--- config.mk ---
export PLATFORM = asap7
export DESIGN_NAME = wb_write_arbiter
export DESIGN_NICKNAME = d
export VERILOG_FILES = /design/src/rtl/wb_write_arbiter.sv
export SDC_FILE = /design/constraint.sdc
export NUM_CORES = 1
export LEC_CHECK = 0
export BUFFER_PORTS_ARGS = -buffer_cell BUFx2_ASAP7_75t_R
export CAP_MARGIN = 10
export CORE_UTILIZATION = 50
export CORNER = TC
export DETAILED_ROUTE_END_ITERATION = 10
export PLACE_DENSITY = 0.79
export SYNTH_ARGS = -nofsm -noshare
export SYNTH_HDL_FRONTEND = slang
export SYNTH_SLANG_ARGS = --single-unit
--- constraint.sdc ---
# times in ps, capacitances in fF
create_clock -name clk -period 300 [get_ports clk]
set_clock_uncertainty 20 [all_clocks]
set_input_delay 30 -clock clk [delete_from_list [all_inputs] [get_ports clk]]
set_output_delay 30 -clock clk [all_outputs]
set_load 1 [all_outputs]
--- src/rtl/wb_write_arbiter.sv ---
// wb_write_arbiter: round-robin arbiter of two register-write producers into a FIFO
// that drains one registered write per cycle toward the register-file decoder.
module wb_write_arbiter #(
  parameter int DATA_W = 16,
  parameter int ADDR_W = 3,
  parameter int DEPTH  = 4
) (
  input  logic                       clk,
  input  logic                       rst_n,
  input  logic                       i_a_valid,
  input  logic [ADDR_W-1:0]          i_a_addr,
  input  logic [DATA_W-1:0]          i_a_data,
  output logic                       o_a_ready,
  input  logic                       i_b_valid,
  input  logic [ADDR_W-1:0]          i_b_addr,
  input  logic [DATA_W-1:0]          i_b_data,
  output logic                       o_b_ready,
  input  logic                       i_stall,
  output logic [ADDR_W-1:0]          o_writeaddress,
  output logic [DATA_W-1:0]          o_writedata,
  output logic                       o_wren,
  output logic [$clog2(DEPTH):0]     o_count
);
  localparam int PW = $clog2(DEPTH);
  localparam int CW = PW + 1;

  logic [PW-1:0]     r_wr, r_rd;
  logic [CW-1:0]     r_count;
  logic              r_last_b;
  logic              r_wren;
  logic [ADDR_W-1:0] r_waddr;
  logic [DATA_W-1:0] r_wdata;
  logic [ADDR_W-1:0] r_mem_addr [DEPTH];
  logic [DATA_W-1:0] r_mem_data [DEPTH];

  logic w_full, w_grant_a, w_grant_b, w_push, w_pop;

  // Readies are gated by rst_n so nothing is accepted while reset is held.
  assign w_full    = r_count == CW'(DEPTH);
  assign w_grant_a = rst_n && !w_full && i_a_valid && (!i_b_valid || r_last_b);
  assign w_grant_b = rst_n && !w_full && i_b_valid && (!i_a_valid || !r_last_b);
  assign w_push    = w_grant_a || w_grant_b;
  assign w_pop     = (r_count != '0) && !i_stall;

  assign o_a_ready      = w_grant_a;
  assign o_b_ready      = w_grant_b;
  assign o_wren         = r_wren;
  assign o_writeaddress = r_waddr;
  assign o_writedata    = r_wdata;
  assign o_count        = r_count;

  always_ff @(posedge clk or negedge rst_n) begin
    if (!rst_n) begin
      r_wr     <= '0;
      r_rd     <= '0;
      r_count  <= '0;
      r_last_b <= 1'b1;
      r_wren   <= 1'b0;
      r_waddr  <= '0;
      r_wdata  <= '0;
    end else begin
      r_wr    <= r_wr + PW'(w_push);
      r_rd    <= r_rd + PW'(w_pop);
      r_count <= r_count + CW'(w_push) - CW'(w_pop);
      r_wren  <= w_pop;
      if (w_push) r_last_b <= w_grant_b;
      if (w_pop) begin
        r_waddr <= r_mem_addr[r_rd];
        r_wdata <= r_mem_data[r_rd];
      end
    end
  end

  always_ff @(posedge clk) begin
    if (w_push) begin
      r_mem_addr[r_wr] <= w_grant_a ? i_a_addr : i_b_addr;
      r_mem_data[r_wr] <= w_grant_a ? i_a_data : i_b_data;
    end
  end
endmodule

--- asap7_excerpts/config.mk ---
# From asap7/config.mk (excerpt)
# The design's config.mk overrides what is set with ?=.
export DONT_USE_CELLS          = *x1p*_ASAP7* *xp*_ASAP7*
export DONT_USE_CELLS          += SDF* ICG*
export MIN_ROUTING_LAYER       ?= M2
export MIN_CLK_ROUTING_LAYER   ?= M4
export MAX_ROUTING_LAYER       ?= M7
--- asap7_excerpts/tech.lef ---
# From asap7/lef/asap7_tech_1x_201209.lef (excerpt)
LAYER M2
  TYPE ROUTING ;
  DIRECTION HORIZONTAL ;
  WIDTH 0.018 ;
  PITCH 0.045 0.036 ;
END M2
LAYER M3
  TYPE ROUTING ;
  DIRECTION VERTICAL ;
  PITCH 0.036 ;
  WIDTH 0.018 ;
END M3
LAYER M4
  TYPE ROUTING ;
  DIRECTION HORIZONTAL ;
  PITCH 0.048 ;
  WIDTH 0.024 ;
END M4
LAYER M5
  TYPE ROUTING ;
  DIRECTION VERTICAL ;
  PITCH 0.048 ;
  WIDTH 0.024 ;
END M5
LAYER M6
  TYPE ROUTING ;
  DIRECTION HORIZONTAL ;
  PITCH 0.064 ;
  WIDTH 0.032 ;
END M6
LAYER M7
  TYPE ROUTING ;
  DIRECTION VERTICAL ;
  PITCH 0.064 ;
  WIDTH 0.032 ;
  TYPE ROUTING ;
  DIRECTION VERTICAL ;
END M7
# From asap7/lef/asap7sc7p5t_28_R_1x_220121a.lef (excerpt)
SITE asap7sc7p5t
  CLASS CORE ;
  SIZE 0.054 BY 0.270 ;
END asap7sc7p5t
--- asap7_excerpts/setRC.tcl ---
# From asap7/setRC.tcl (excerpt)
# kohm/um and fF/um, for estimates until the routed wires are extracted.
set_layer_rc -layer M2 -resistance 4.62311E-02 -capacitance 1.84542E-01
set_layer_rc -layer M3 -resistance 3.63251E-02 -capacitance 1.53955E-01
set_layer_rc -layer M4 -resistance 2.03083E-02 -capacitance 1.89434E-01
set_layer_rc -layer M5 -resistance 1.93005E-02 -capacitance 1.71593E-01
set_layer_rc -layer M6 -resistance 1.18619E-02 -capacitance 1.76146E-01
set_layer_rc -layer M7 -resistance 1.25311E-02 -capacitance 1.47030E-01
set_wire_rc -signal -resistance 3.23151E-02 -capacitance 1.73323E-01
set_wire_rc -clock -resistance 5.13971E-02 -capacitance 1.44549E-01
--- asap7_excerpts/cells.lib ---
/* Excerpt of the cell library that the flow read, with its values unchanged. It holds, for a
   selection of cell families, the type with the most instances after synthesis (run 1). It also
   covers part of the worst setup path after layout (run 1). Some of that path's arcs have their
   delay table, in full. Further tables are examples, with their first few index points only. Units
   and nominal conditions, the same in each file, are given once. Other cells, attributes and tables
   are omitted. */
/* asap7/lib/NLDM/asap7sc7p5t_INVBUF_RVT_TT_nldm_220122.lib.gz */
library (asap7sc7p5t_INVBUF_RVT_TT_nldm_211120) {
  delay_model : table_lookup;
  capacitive_load_unit (1,ff);
  leakage_power_unit : "1pW";
  time_unit : "1ps";
  voltage_unit : "1V";
  nom_temperature : 25;
  nom_voltage : 0.7;
  operating_conditions (PVT_0P7V_25C) {
    process : 1;
    temperature : 25;
    voltage : 0.7;
  }
  cell (INVx1_ASAP7_75t_R) {
    area : 0.04374;
    leakage_power () {
      value : 51.1588;
    }
    pin (Y) {
      direction : output;
      function : "!A";
    }
    pin (A) {
      direction : input;
      capacitance : 0.619928;
    }
  }
}
/* asap7/lib/NLDM/asap7sc7p5t_OA_RVT_TT_nldm_211120.lib.gz */
library (asap7sc7p5t_OA_RVT_TT_nldm_211120) {
  lu_table_template (delay_template_7x7_x1) {
    variable_1 : input_net_transition;
    variable_2 : total_output_net_capacitance;
  }
  power_lut_template (power_template_7x7_x1) {
    variable_1 : input_transition_time;
    variable_2 : total_output_net_capacitance;
  }
  cell (OA21x2_ASAP7_75t_R) {
    area : 0.10206;
    pin (Y) {
      direction : output;
      function : "(A1 * B) + (A2 * B)";
      timing () {
        related_pin : "A1";
        timing_sense : positive_unate;
        timing_type : combinational;
        cell_fall (delay_template_7x7_x1) {
          index_1 ("5, 10, 20, 40, 80, 160, 320");
          index_2 ("1.44, 2.88, 5.76, 11.52, 23.04, 46.08, 92.16");
          values ( \
            "23.8591, 27.3456, 33.0815, 43.1277, 62.1637, 99.7438, 174.61", \
            "25.1168, 28.5936, 34.3381, 44.4101, 63.4601, 101.034, 175.903", \
            "27.6404, 31.1131, 36.8611, 46.9376, 66.0017, 103.549, 178.44", \
            "32.2388, 35.7356, 41.5246, 51.5884, 70.4543, 108.009, 182.874", \
            "39.1001, 42.8197, 48.804, 59.0562, 78.017, 115.582, 190.418", \
            "49.133, 53.105, 59.41, 69.9982, 89.3092, 126.96, 201.885", \
            "63.2581, 67.6833, 74.4906, 85.5832, 104.962, 142.539, 217.486" \
          );
        }
      }
    }
    pin (A1) {
      direction : input;
      capacitance : 0.554684;
    }
    pin (A2) {
      direction : input;
      capacitance : 0.584891;
    }
    pin (B) {
      direction : input;
      capacitance : 0.572654;
    }
  }
  cell (OA31x2_ASAP7_75t_R) {
    area : 0.2187;
    leakage_power () {
      value : 191.122;
    }
    pin (Y) {
      direction : output;
      function : "(A1 * B1) + (A2 * B1) + (A3 * B1)";
      internal_power () {
        related_pin : "B1";
        when : "(!A1 * !A2 * A3)";
        rise_power (power_template_7x7_x1) {
          index_1 ("5, 10, 20");
          index_2 ("1.44, 2.88");
          values ( \
            "0.171926, 0.178345", \
            "0.169517, 0.176106", \
            "0.165134, 0.170577" \
          );
        }
      }
    }
    pin (A1) {
      direction : input;
      capacitance : 0.881756;
    }
    pin (A2) {
      direction : input;
      capacitance : 0.886317;
    }
    pin (A3) {
      direction : input;
      capacitance : 1.06364;
    }
    pin (B1) {
      direction : input;
      capacitance : 0.5018;
    }
  }
}
/* asap7/lib/NLDM/asap7sc7p5t_SEQ_RVT_TT_nldm_220123.lib */
library (asap7sc7p5t_SEQ_RVT_TT_nldm_220123) {
  lu_table_template (delay_template_7x7) {
    variable_1 : input_net_transition;
    variable_2 : total_output_net_capacitance;
  }
  power_lut_template (passive_power_template_7x1) {
    variable_1 : input_transition_time;
  }
  cell (DFFASRHQNx1_ASAP7_75t_R) {
    area : 0.37908;
    pin (QN) {
      direction : output;
      function : "IQN";
      timing () {
        related_pin : "CLK";
        timing_sense : non_unate;
        timing_type : rising_edge;
        cell_fall (delay_template_7x7) {
          index_1 ("5, 10, 20, 40, 80, 160, 320");
          index_2 ("0.72, 1.44, 2.88, 5.76, 11.52, 23.04, 46.08");
          values ( \
            "52.3163, 58.133, 67.2161, 80.6453, 102.26, 141.037, 216.121", \
            "54.0278, 59.8579, 68.9454, 82.3745, 103.994, 142.767, 217.848", \
            "57.3852, 63.2169, 72.3062, 85.7377, 107.359, 146.133, 221.215", \
            "63.0432, 68.8819, 77.9739, 91.4094, 113.046, 151.79, 226.828", \
            "71.2421, 77.1001, 86.1947, 99.6339, 121.274, 160.028, 235.072", \
            "82.509, 88.3227, 97.4044, 110.844, 132.466, 171.227, 246.26", \
            "97.6352, 103.419, 112.47, 125.896, 147.549, 186.348, 261.403" \
          );
        }
      }
    }
    pin (CLK) {
      direction : input;
      capacitance : 0.462899;
    }
    pin (D) {
      direction : input;
      capacitance : 0.561679;
    }
    pin (RESETN) {
      direction : input;
      capacitance : 0.73979;
    }
    pin (SETN) {
      direction : input;
      capacitance : 1.07945;
    }
    ff (IQN,IQNN) {
      clear : "!SETN";
      clocked_on : "CLK";
      next_state : "!D";
      preset : "!RESETN";
    }
  }
  cell (DFFHQNx1_ASAP7_75t_R) {
    area : 0.2916;
    leakage_power () {
      value : 229.737;
    }
    pin (QN) {
      direction : output;
      function : "IQN";
    }
    pin (CLK) {
      direction : input;
      capacitance : 0.474736;
      internal_power () {
        when : "(!D * !QN)";
        fall_power (passive_power_template_7x1) {
          index_1 ("5, 10, 20");
          values ( \
            "0.573837, 0.570405, 0.564506" \
          );
        }
      }
    }
    pin (D) {
      direction : input;
      capacitance : 0.558822;
    }
    ff (IQN,IQNN) {
      clocked_on : "CLK";
      next_state : "!D";
    }
  }
}
/* asap7/lib/NLDM/asap7sc7p5t_SIMPLE_RVT_TT_nldm_211120.lib.gz */
library (asap7sc7p5t_SIMPLE_RVT_TT_nldm_211120) {
  cell (NAND2x1_ASAP7_75t_R) {
    area : 0.08748;
    leakage_power () {
      value : 91.2355;
    }
    pin (Y) {
      direction : output;
      function : "(!A) + (!B)";
    }
    pin (A) {
      direction : input;
      capacitance : 0.990183;
    }
    pin (B) {
      direction : input;
      capacitance : 0.990331;
    }
  }
}
# Use of the excerpt's cells after synthesis (run 1)

Instances and area:

| cell             | number | total area (um^2) |
|---|---|---|
| INVx1            | 85     | 3.718 |
| NAND2x1          | 79     | 6.911 |
| DFFHQNx1         | 76     | 22.162 |
| OA31x2           | 76     | 16.621 |
| DFFASRHQNx1      | 28     | 10.614 |
| OA21x2           | 23     | 2.347 |
| other types (21) | 200    | 19.770 |
| all cells        | 567    | 82.144 |

# Worst setup path after layout (run 1), arc by arc

With extracted wires. A load is pins plus wire; the timer also models wire resistance, so a delay can differ from the table's value at that load.

Kind: register to output
Clock arrival at the launching flip-flop: 66.5 ps

Arcs:

| cell        | arc       | edges        | input wire delay (ps) | input transition (ps) | load capacitance (fF) | arc delay (ps) |
|---|---|---|---|---|---|---|
| DFFASRHQNx1 | CLK -> QN | rise -> fall | 0.0                   | 29.8                  | 3.06                  | 75.7 |
| BUFx3       | A -> Y    | fall -> fall | 0.4                   | 40.0                  | 1.51                  | 28.3 |
| OA21x2      | A1 -> Y   | fall -> fall | 0.1                   | 9.3                   | 0.82                  | 23.4 |
| OA211x2     | B -> Y    | fall -> fall | 0.1                   | 9.1                   | 1.42                  | 36.4 |
| BUFx3       | A -> Y    | fall -> fall | 0.1                   | 15.2                  | 1.17                  | 19.8 |

Arrival: 251.1 ps
Required time: 250.0 ps
Slack: -1.1 ps

==> qor.txt, run 1 <==
CLOCK NETWORK
------------------------------------------------------------------------------------------
Clock edge transition at the registers on the reported setup and hold paths          32 ps
Buffer levels on the longest clock path                                                  2
Clock root cell                                                               BUFx4_ASAP7_75t_R
CTS tree                                                                             built
CTS buffer count                                                                         9
Worst skew pair latency                                                              68 ps
H-tree lvl count                                                                         3
Num Clock Sinks                                                                        104

GLOBAL ROUTE
------------------------------------------------------------------------------------------
Overall routing resource usage                                                       9.47%
Global-route wire length before repair                                             2.59 mm
Maximum number of pins on one net before global-route repair                            79
Overall overflow remaining after global route                                            0
Number of global-route vias before repair                                             5326

SETUP PATH
------------------------------------------------------------------------------------------
Type of the worst setup path                                                    reg -> out
Source of the worst register-to-register timing path                            o_count[2]
Category of the worst setup path capture point                                primary output
Signal arrival time at the worst endpoint                                           251 ps
Data required time of the worst path                                                250 ps
Worst Setup Start Kind                                                           flip-flop
Launching instance or port of the critical path                                 o_count[2]
Worst-path maximum fanout                                                                3

ROUTING
------------------------------------------------------------------------------------------
Vias after detailed routing                                                           5569
Pre-Repair DR Iteration Count                                                            4
Total routed wirelength                                                            1.65 mm
Mean routed wirelength per cell                                                    2.00 um
Via density                                                                           6.76
Number of violations reported at the end of detailed-routing iteration 0                96
Final routed DRC violation total                                                         0
ANT nets after route                                                                     0

YOSYS
------------------------------------------------------------------------------------------
Most area-hungry cell type in the Yosys netlist                               DFFHQNx1_ASAP7_75t_R
Async set or reset register ratio after synthesis                                    26.9%
Adder-cell share of the synthesized area                                            0.248%
Number of instances in the synthesized netlist                                         567
Fraction of synthesized cell area in xor and xnor cells                              1.56%
Dominant combinational cell family by area after synthesis                    compound AO/OA/AOI/OAI gates
Area of the mapped netlist                                                       82.1 um^2
Most common cell in the synthesized netlist                                   INVx1_ASAP7_75t_R
Most used flip-flop cell after synthesis                                      DFFHQNx1_ASAP7_75t_R
Count of synthesis-stage warnings from yosys                                             1
Part of the Yosys area used for sequential elements                                  39.9%
Most frequent cells after synthesis                                           85 x INVx1_ASAP7_75t_R, 79 x NAND2x1_ASAP7_75t_R, 76 x DFFHQNx1_ASAP7_75t_R, 76 x OA31x2_ASAP7_75t_R, 41 x OA211x2_ASAP7_75t_R
Area share of the largest cell type after synthesis                                  27.0%
Count of unique library cells instantiated by Yosys                                     27
Biggest area contributors in the synthesized netlist                          DFFHQNx1_ASAP7_75t_R 27%, OA31x2_ASAP7_75t_R 20%, DFFASRHQNx1_ASAP7_75t_R 13%, NAND2x1_ASAP7_75t_R 8.4%, OA211x2_ASAP7_75t_R 5.8%
Avg Synthesized Cell Area                                                       0.145 um^2
Compound-cell area share of the yosys netlist                                        34.0%
Area fraction in and, or, nand and nor cells after synthesis                         15.4%
Seq cells post-synth                                                                   104

TIMING
------------------------------------------------------------------------------------------
Worst hold slack                                                                   3.87 ps
Final min period                                                                    301 ps
Max-slew violation count                                                                 0
Slew at the pin closest to its max-slew limit                                       131 ps
Sum of negative setup slack                                                       -1.05 ps
Headroom to the max-slew limit                                                       59.0%
Final critical-path setup slack                                                   -1.05 ps
Setup violation total in the final timing report                                         1
Unrepaired setup endpoints after global routing                                       true
Final Hold Violating Endpoints                                                           0
Max Freq                                                                          3.32 GHz
Final critical-path share of the clock period                                         100%

RUN STATUS
------------------------------------------------------------------------------------------
Violations in the final reports                                               setup timing
Status                                                                        complete, but fails checks

PLACE
------------------------------------------------------------------------------------------
Global placer's final weighted congestion                                            0.546
Number of port buffers                                                                  67
Final HPWL from detailed placement                                                 1.07 mm
Placed insts                                                                           735
Dpl ws                                                                            -2.92 ps

CELLS AND AREA
------------------------------------------------------------------------------------------
Net count reported at finish                                                           769
Final instance count without filler cells                                              824
Fraction of final layout cells sized beyond drive strength 1                         51.4%
ANT cells                                                                                0
Area growth syn-to-layout                                                            19.6%

FLOORPLANNING
------------------------------------------------------------------------------------------
Die width                                                                          14.8 um
Core Area                                                                         162 um^2
I/O pin cnt                                                                             68
Site Rows                                                                               47
Initial standard-cell utilization of the core                                        50.8%
Floorplan die area                                                                220 um^2
Die outline height                                                                 14.8 um

POWER AND IR DROP
------------------------------------------------------------------------------------------
Worst ir drop on vdd                                                               5.81 mV
Static power due to leakage                                                        71.9 nW
Power density over the cells                                                  24200 mW/mm^2

MIN PATH
------------------------------------------------------------------------------------------
Worst hold path startpoint                                                     i_b_addr[2]
Worst hold path class                                                            in -> reg

FLOW RUN
------------------------------------------------------------------------------------------
Max Cap Violations                                                                       0

## sequential cells by signal, indices dropped and copies added, names as in the netlist
| signal | flops |
|---|---|
| o_writeaddress | 3 |
| o_writedata | 16 |
| o_wren | 1 |
| r_wr | 2 |
| o_count | 3 |
| r_rd | 2 |
| r_mem_data | 64 |
| r_last_b | 1 |
| r_mem_addr | 12 |
## critical path, stage by stage (launching register included)
cell and delay, ps:
DFFASRHQNx1_ASAP7_75t_R 76, BUFx3_ASAP7_75t_R 28, OA21x2_ASAP7_75t_R 23, OA211x2_ASAP7_75t_R 36
BUFx3_ASAP7_75t_R 20
## logic make-up after synthesis
| logic type | Yosys count |
|---|---|
| adder cells (fa/ha/maj) | 1 |
| AND/OR/NAND/NOR | 143 |
| other | 1 |
| XOR/XNOR | 8 |
| buffers and inverters | 127 |
| flip-flops | 104 |
| AO/OA/AOI/OAI | 183 |
## report_power, final
group          switching, W  internal [W]  total [W]
combinational      0.000538      0.000702    0.00124
clock              0.000142      0.000104   0.000246
sequential         0.000118      0.000776   0.000893
## through the flow
stage / total power [W] / cell area (um^2) / util, %
after floorplan: 0.00193 / 83.4 / -
after global placement: 0.00206 / 89.7 / 55.5
after detailed placement: 0.00209 / 89.7 / 55.5
after CTS: 0.00237 / 96.2 / 59.5
after global routing: 0.00246 / 98.2 / 60.7
final: 0.00238 / 98.2 / 60.7
## timing repair
action                                 CTS  global route
setup endpoints to repair                3            51
pin swaps                                7             6
endpoints found under the hold margin  104            45
hold buffers                            45            18
setup buffers                           10             1
resized for setup                        4            14
## final timing paths
| path | end | slack, ps | cells after the start |
|---|---|---|---|
| min in group asynchronous | r_wr[1] | 5 | 5 |
| setup reg to reg | o_count[2] | 5 | 7 |
| hold / removal | r_mem_addr[2][2] | 4 | 4 |
| max in group asynchronous | o_writedata[1] | 173 | 6 |
| setup / recovery | o_b_ready | -1 | 4 |
| hold reg to reg | o_writeaddress[1] | 50 | 2 |
## final cells by class
type | count | area [um^2]
clock buffer | 12 | 1.53
tap | 94 | 2.74
tie | 28 | 1.22
multi-input combinational | 335 | 42.7
sequential | 104 | 32.8
inverter | 87 | 3.89
fill | 755 | 63.5
timing repair buffer | 160 | 12.8
clock inverter | 4 | 0.583
## cell usage in the layout (no fill, tap or decap), types with 2 or more instances in the layout
cell and instances:
INVx1_ASAP7_75t_R 83, AND2x2_ASAP7_75t_R 28, DFFASRHQNx1_ASAP7_75t_R 28, DFFHQNx1_ASAP7_75t_R 76, AO211x2_ASAP7_75t_R 2, NAND2x2_ASAP7_75t_R 3
XNOR2x2_ASAP7_75t_R 7, BUFx3_ASAP7_75t_R 22, OR3x1_ASAP7_75t_R 19, OA211x2_ASAP7_75t_R 41, NOR2x1_ASAP7_75t_R 2, AND2x4_ASAP7_75t_R 11
OA31x2_ASAP7_75t_R 76, AO21x1_ASAP7_75t_R 38, BUFx6f_ASAP7_75t_R 9, OA21x2_ASAP7_75t_R 23, NAND2x1_ASAP7_75t_R 78, OR2x2_ASAP7_75t_R 2
BUFx2_ASAP7_75t_R 128, BUFx10_ASAP7_75t_R 4, INVx4_ASAP7_75t_R 2, INVx2_ASAP7_75t_R 3, TIEHIx1_ASAP7_75t_R 28, BUFx4_ASAP7_75t_R 9
## layer usage
| layer | routed length [um] | GRT usage [%] | vias to the layer above |
|---|---|---|---|
| M5 | 71 | 3.56 | 0 |
| M6 | 0 | 0 | 0 |
| M3 | 841 | 19.9 | 313 |
| M2 | 576 | 20.8 | 3015 |
| M7 | 0 | 0 | - |
| M1 | - | - | 2185 |
| M4 | 157 | 1.78 | 56 |
Note: power is estimated with default switching activity, not from simulation.
==> inputs of run 2 (changes only) <==
--- a/config.mk
+++ b/config.mk
@@ -7,6 +7,7 @@
 export LEC_CHECK = 0
 export BUFFER_PORTS_ARGS = -buffer_cell BUFx2_ASAP7_75t_R
 export CAP_MARGIN = 10
+export CORE_MARGIN = 0.5
 export CORE_UTILIZATION = 50
 export CORNER = TC
 export DETAILED_ROUTE_END_ITERATION = 10
==> constraint.sdc (replaced) <==
# times in ps, capacitances in fF
create_clock -name clk -period 300 [get_ports clk]
set_clock_uncertainty 20 [all_clocks]
set_input_delay 60 -clock clk [delete_from_list [all_inputs] [get_ports clk]]
set_output_delay 60 -clock clk [all_outputs]
set_load 1 [all_outputs]
==> qor.txt, run 2 (synthesis gave the netlist of run 1 again) <==
RUN STATUS
------------------------------------------------------------------------------------------
Status                                                                        complete, but fails checks
Violations in the final reports                                               setup timing

CLOCK NETWORK
------------------------------------------------------------------------------------------
Clock root cell                                                               BUFx4_ASAP7_75t_R
Buffer levels on the longest clock path                                                  2   unchanged
Worst skew pair latency                                                              67 ps   about the same
Num Clock Sinks                                                                        104   unchanged
CTS tree                                                                             built
Clock edge transition at the registers on the reported setup and hold paths          30 ps   -2 ps
H-tree lvl count                                                                         3   unchanged
CTS buffer count                                                                         9   unchanged

ROUTING
------------------------------------------------------------------------------------------
Final routed DRC violation total                                                         0   unchanged
Mean routed wirelength per cell                                                    2.02 um   +1.3%
ANT nets after route                                                                     0   unchanged
Total routed wirelength                                                            1.56 mm   -5.3%
Pre-Repair DR Iteration Count                                                            2   -2
Number of violations reported at the end of detailed-routing iteration 0                65   -32%
Vias after detailed routing                                                           5390   -3.2%
Via density                                                                           7.00   +3.6%

PLACE
------------------------------------------------------------------------------------------
Dpl ws                                                                             3.53 ps   +6.45 ps
Final HPWL from detailed placement                                                 1.06 mm   -1.1%
Cell Area, Placed                                                                90.3 um^2   +0.58%
Number of port buffers                                                                  67   unchanged
Global placer's final weighted congestion                                            0.532   -2.5%

SETUP PATH
------------------------------------------------------------------------------------------
Signal arrival time at the worst endpoint                                           251 ps   about the same
Type of the worst setup path                                                    reg -> out
Worst path max stage delay                                                           67 ps   -9 ps
Data required time of the worst path                                                220 ps   -30 ps
Crit path top cell by count                                                   BUFx3_ASAP7_75t_R
Slowest cell on the critical path                                             DFFASRHQNx1_ASAP7_75t_R
Critical path depth in cells                                                             5   +1
Worst-path maximum fanout                                                                3   unchanged
Cell-by-cell trace of the critical path                                       BUFx3 > NAND2x2 > OA21x2 > OA211x2 > BUFx3
Family with the most delay on the worst path                                    flip-flops
Count of cells along the worst register-to-register path                                 8   +1
Category of the worst setup path capture point                                primary output
Buffers plus inverters on the worst setup path                                           2   unchanged
Worst Setup Start Kind                                                           flip-flop

TIMING
------------------------------------------------------------------------------------------
Max-slew violation count                                                                 0   unchanged
Unrepaired setup endpoints after global routing                                       true
Final min period                                                                    331 ps   +29.6 ps
Final critical-path setup slack                                                   -30.7 ps   -29.6 ps
Slew at the pin closest to its max-slew limit                                       128 ps   -3.38 ps
Final critical-path share of the clock period                                         110%   +9.9 points
Setup violation total in the final timing report                                         4   +3
Headroom to the max-slew limit                                                       60.0%   +1.1 points
Final Hold Violating Endpoints                                                           0   unchanged
Max Freq                                                                          3.02 GHz   -9.0%

FLOORPLANNING
------------------------------------------------------------------------------------------
Core Area                                                                         162 um^2   unchanged
Die outline height                                                                 13.8 um   -6.7%
Die width                                                                          13.8 um   -6.7%
Site Rows                                                                               47   unchanged
Initial standard-cell utilization of the core                                        50.8%   unchanged
Floorplan die area                                                                191 um^2   -13%
I/O pin cnt                                                                             68   unchanged

POWER AND IR DROP
------------------------------------------------------------------------------------------
Worst ir drop on vdd                                                               5.96 mV   +2.5%
Comb pwr share                                                                       52.0%   about the same
Switching Fraction                                                                   33.4%   -0.16 points
Static power due to leakage                                                        67.4 nW   -6.3%
Power density over the cells                                                  25200 mW/mm^2   +3.9%
Internal power contribution                                                      0.00157 W   -0.77%
Clock group share of total power                                                     10.0%   -0.3 points
Net load switching power                                                        0.000786 W   -1.5%
Register share of total power                                                        38.0%   +0.5 points

GLOBAL ROUTE
------------------------------------------------------------------------------------------
Overall routing resource usage                                                       10.1%   +0.59 points
Maximum number of pins on one net before global-route repair                            79   unchanged
Number of global-route vias before repair                                             5191   -2.5%
Overall overflow remaining after global route                                            0   unchanged
Global-route wire length before repair                                             2.45 mm   -5.5%

FLOW RUN
------------------------------------------------------------------------------------------
Max Cap Violations                                                                       0   unchanged

CELLS AND AREA
------------------------------------------------------------------------------------------
Leading cell types in the layout, fill and taps excluded                      82 x INVx1_ASAP7_75t_R, 78 x NAND2x1_ASAP7_75t_R, 76 x OA31x2_ASAP7_75t_R, 76 x DFFHQNx1_ASAP7_75t_R, 68 x BUFx2_ASAP7_75t_R
Layout filler cell count                                                               764   +1.2%
Max reg flops                                                                           64   unchanged
Post-route cell area                                                             93.6 um^2   -4.7%
Most frequent standard cell in the layout excluding fill and tap cells        INVx1_ASAP7_75t_R
Area growth syn-to-layout                                                            14.0%
Top reg by flops                                                                r_mem_data
Final design utilization                                                             57.9%   -2.8 points
Net count reported at finish                                                           715   -7.0%
ANT cells                                                                                0   unchanged
Fraction of final layout cells sized beyond drive strength 1                         47.6%   -3.7 points

MIN PATH
------------------------------------------------------------------------------------------
Worst hold path class                                                          in -> async

==> run 2: timing repair <==
item | in CTS | in global routing
pin swaps | 4 | 3
hold buffers | 2 | 0
endpoints found under the setup margin | 2 | 14
setup buffers | 6 | 5
hold endpoints to repair | 1 | 0
resized for setup | 8 | 7
==> run 2: stage by stage <==
stage | hold slack [ps] | setup TNS [ps] | power [W] | std cells
finish | 13.4 | -69.4 | 0.00236 | 770
global placement | 52.4 | 0 | 0.00207 | 741
global route | 7.98 | -108 | 0.00243 | 770
detailed placement | 52.5 | 0 | 0.00210 | 741
CTS | 9.35 | -63.5 | 0.00234 | 765
floorplan | 13.3 | 0 | 0.00193 | 594
==> run 2: power groups by stage <==
stage | sequential [W] | combinational, W | clock [W]
detailed placement | 0.000918 | 0.00118 | 0
global route | 0.000905 | 0.00128 | 0.000249
floorplan | 0.000903 | 0.00102 | 0
finish | 0.000896 | 0.00122 | 0.000235
global placement | 0.000913 | 0.00116 | 0
CTS | 0.000896 | 0.00121 | 0.000238
==> run 2: metal layers <==
metal / routed length (um) / global-route usage [%] / up-vias
M1: - / - / 2077
M2: 582 / 23.3 / 2960
M3: 771 / 20.3 / 306
M4: 153 / 1.59 / 47
M5: 51 / 3.70 / 0
M6: 0 / 0 / 0
M7: 0 / 0 / -
==> run 2: path summary, 6_finish.rpt <==
check	start	to	slack, ps
max reg2reg	o_count[0]	o_count[2]	-10
max in group asynchronous	rst_n	o_writedata[3]	174
min reg2reg	o_writeaddress[0]	o_writeaddress[0]	51
min in group clk	i_b_addr[2]	r_mem_addr[0][2]	18
max	o_count[0]	o_b_ready	-31
min	rst_n	r_last_b	13
==> run 2: layout make-up <==
cell class / instances / area, um^2 / share of cell area, %
tie cells: 28 / 1.22 / 1.31
clock buffers: 12 / 1.50 / 1.60
flip-flops and latches: 104 / 32.8 / 35.0
multi-input cells: 335 / 42.1 / 45.0
repair buffers: 106 / 9.01 / 9.62
clock inverters: 4 / 0.306 / 0.327
inverters: 87 / 3.94 / 4.20
well taps: 94 / 2.74 / 2.93
==> run 2: worst register-to-register path, stage delays in order, from the launching register on <==
cell                     delay, ps
DFFASRHQNx1_ASAP7_75t_R         69
BUFx3_ASAP7_75t_R               28
NAND2x2_ASAP7_75t_R             14
BUFx3_ASAP7_75t_R               20
OA21x2_ASAP7_75t_R              25
XNOR2x2_ASAP7_75t_R             38
OR2x2_ASAP7_75t_R               26
FAx1_ASAP7_75t_R                25
XNOR2x2_ASAP7_75t_R             31
==> inputs of run 3 (changes only) <==
--- a/config.mk
+++ b/config.mk
@@ -15,3 +15,4 @@
 export SYNTH_ARGS = -nofsm -noshare
 export SYNTH_HDL_FRONTEND = slang
 export SYNTH_SLANG_ARGS = --single-unit
+export TNS_END_PERCENT = 20
==> qor.txt, run 3 (synthesis gave the netlist of run 1 again) <==
CELLS AND AREA
------------------------------------------------------------------------------------------
Net count reported at finish                                                           710   -0.70%
Most frequent standard cell in the layout excluding fill and tap cells        INVx1_ASAP7_75t_R
Fraction of final layout cells sized beyond drive strength 1                         47.2%   -0.39 points
Max reg flops                                                                           64   unchanged
ANT cells                                                                                0   unchanged
Final design utilization                                                             57.6%   -0.34 points
Leading cell types in the layout, fill and taps excluded                      82 x INVx1_ASAP7_75t_R, 78 x NAND2x1_ASAP7_75t_R, 76 x OA31x2_ASAP7_75t_R, 76 x DFFHQNx1_ASAP7_75t_R, 69 x BUFx2_ASAP7_75t_R
Post-route cell area                                                             93.1 um^2   -0.59%
Top reg by flops                                                                r_mem_data
Area growth syn-to-layout                                                            13.3%

TIMING
------------------------------------------------------------------------------------------
Headroom to the max-slew limit                                                       59.8%   -0.20 points
Max-slew violation count                                                                 0   unchanged
Final critical-path share of the clock period                                         110%   about the same
Max Freq                                                                          3.02 GHz   about the same
Final min period                                                                    331 ps   +0.0102 ps
Slew at the pin closest to its max-slew limit                                       129 ps   +0.655 ps
Unrepaired setup endpoints after global routing                                       true
Sum of negative setup slack                                                       -63.9 ps   +5.40 ps
Final critical-path setup slack                                                   -30.7 ps   -0.0102 ps
Final Hold Violating Endpoints                                                           0   unchanged
Setup violation total in the final timing report                                         3   -1

CLOCK NETWORK
------------------------------------------------------------------------------------------
H-tree lvl count                                                                         3   unchanged
Worst skew pair latency                                                              67 ps   about the same
Clock root cell                                                               BUFx4_ASAP7_75t_R
Num Clock Sinks                                                                        104   unchanged
CTS buffer count                                                                         9   unchanged
CTS tree                                                                             built
Clock edge transition at the registers on the reported setup and hold paths          30 ps   about the same
Buffer levels on the longest clock path                                                  2   unchanged

ROUTING
------------------------------------------------------------------------------------------
Vias after detailed routing                                                           5349   -0.76%
Pre-Repair DR Iteration Count                                                            4   +2
Detailed-routed wire length on M3                                                   766 um   -0.65%
Via density                                                                           6.99   -0.11%
M4 WL post-DR                                                                       158 um   +3.3%
Number of violations reported at the end of detailed-routing iteration 0                61   -6.2%
Total routed wirelength                                                            1.55 mm   -0.32%
Final routed DRC violation total                                                         0   unchanged
Mean routed wirelength per cell                                                    2.03 um   +0.33%
Top routing layer in use                                                                M5
ANT nets after route                                                                     0   unchanged
M2 Wirelength                                                                       575 um   -1.2%

RUN STATUS
------------------------------------------------------------------------------------------
Violations in the final reports                                               setup timing
Status                                                                        complete, but fails checks

POWER AND IR DROP
------------------------------------------------------------------------------------------
Static power due to leakage                                                        66.7 nW   -1.1%
Power density over the cells                                                  25100 mW/mm^2   about the same
Worst ir drop on vdd                                                               5.96 mV   about the same

SETUP PATH
------------------------------------------------------------------------------------------
Source of the worst register-to-register timing path                            o_count[0]
Worst Setup Start Kind                                                           flip-flop
Worst path max stage delay                                                           67 ps   about the same
Category of the worst setup path capture point                                primary output
End of the worst register-to-register path                                      o_count[2]
Signal arrival time at the worst endpoint                                           251 ps   about the same
Reg-to-reg slack, setup                                                              -8 ps   about the same
Crit path top cell by count                                                   BUFx3_ASAP7_75t_R
Cell-by-cell trace of the critical path                                       BUFx3 > NAND2x2 > OA21x2 > OA211x2 > BUFx3
Worst-path maximum fanout                                                                3   unchanged
Family with the most delay on the worst path                                    flip-flops
Data required time of the worst path                                                220 ps   about the same
Buffers plus inverters on the worst setup path                                           2   unchanged
Slowest cell on the critical path                                             DFFASRHQNx1_ASAP7_75t_R
Count of cells along the worst register-to-register path                                 8   unchanged
Type of the worst setup path                                                    reg -> out

FLOORPLANNING
------------------------------------------------------------------------------------------
I/O pin cnt                                                                             68   unchanged
Initial standard-cell utilization of the core                                        50.8%   unchanged
Die width                                                                          13.8 um   unchanged
Site Rows                                                                               47   unchanged
Floorplan die area                                                                191 um^2   unchanged
Die outline height                                                                 13.8 um   unchanged
Core Area                                                                         162 um^2   unchanged

PLACE
------------------------------------------------------------------------------------------
Number of port buffers                                                                  67   unchanged
Final HPWL from detailed placement                                                 1.06 mm   unchanged
Global placer's final weighted congestion                                            0.532   unchanged
Cell Area, Placed                                                                90.3 um^2   unchanged

GLOBAL ROUTE
------------------------------------------------------------------------------------------
Number of global-route vias before repair                                             5191   unchanged
Global-route wire length before repair                                             2.45 mm   unchanged
Overall routing resource usage                                                       10.1%   unchanged
Overall overflow remaining after global route                                            0   unchanged
Maximum number of pins on one net before global-route repair                            79   unchanged

MIN PATH
------------------------------------------------------------------------------------------
Worst hold path class                                                          in -> async

FLOW RUN
------------------------------------------------------------------------------------------
Max Cap Violations                                                                       0   unchanged

[run 3: cell count changes in the layout (fill, tap and decap cells not counted), sizes merged]
cell | previous run | this run
BUF | 118 | 113
[run 3: how the worst max path moves through the flow]
stage	startpoint	endpoint	slack (ps)	cells past startpoint
floorplan	o_count[1]	o_count[2]	1	7
global placement	o_count[1]	o_count[2]	8	6
detailed placement	o_count[1]	o_count[2]	4	6
CTS	o_count[0]	o_b_ready	-32	5
global route	o_count[1]	o_b_ready	-41	5
finish	o_count[0]	o_b_ready	-31	5
[run 3: layout make-up]
class | instances | area [um^2]
clock inverter | 4 | 0.306
inverter | 87 | 3.92
tap | 94 | 2.74
clock buffer | 12 | 1.50
tie | 28 | 1.22
fill | 768 | 68.6
timing repair buffer | 101 | 8.47
sequential | 104 | 32.8
multi-input combinational | 335 | 42.1
[run 3: per-stage QoR]
step | hold WS (ps) | total power (W) | setup slack (ps) | cells
6_report | 12.6 | 0.00234 | -30.7 | 765
2_1_floorplan | 13.3 | 0.00193 | 0.978 | 594
3_3_place_gp | 52.4 | 0.00207 | 8.29 | 741
3_5_place_dp | 52.5 | 0.00210 | 3.53 | 741
5_1_grt | 7.98 | 0.00242 | -41.2 | 765
4_1_cts | 9.35 | 0.00234 | -32.2 | 765
[run 3: routing by layer]
layer  global-route usage, %  up-vias
M3                      20.3      309
M2                      23.3     2926
M1                         -     2067
M5                      3.70        0
M4                      1.59       47
M7                         0        -
M6                         0        0
[run 3: timing repair]
| item | CTS | global route |
|---|---|---|
| endpoints found under the setup margin | 2 | 14 |
| pin swaps | 4 | 0 |
| resized for setup | 8 | 2 |
| setup buffers | 6 | 0 |
| endpoints found under the hold margin | 1 | 0 |
| cloned | 0 | 0 |
| hold buffers | 2 | 0 |
[run 3: where the power goes]
part           internal, W  total, W  switching (W)
logic             0.000682   0.00121       0.000527
clock network    0.0000996  0.000235       0.000136
registers         0.000776  0.000896       0.000120
[run 3: worst reg2reg max path, stage delays in order, from the launching register on]
cell and delay (ps):
DFFASRHQNx1_ASAP7_75t_R 69, BUFx3_ASAP7_75t_R 29, NAND2x2_ASAP7_75t_R 14, BUFx3_ASAP7_75t_R 20
OA21x2_ASAP7_75t_R 27, XNOR2x2_ASAP7_75t_R 40, OR2x2_ASAP7_75t_R 26, FAx1_ASAP7_75t_R 24
XNOR2x2_ASAP7_75t_R 41
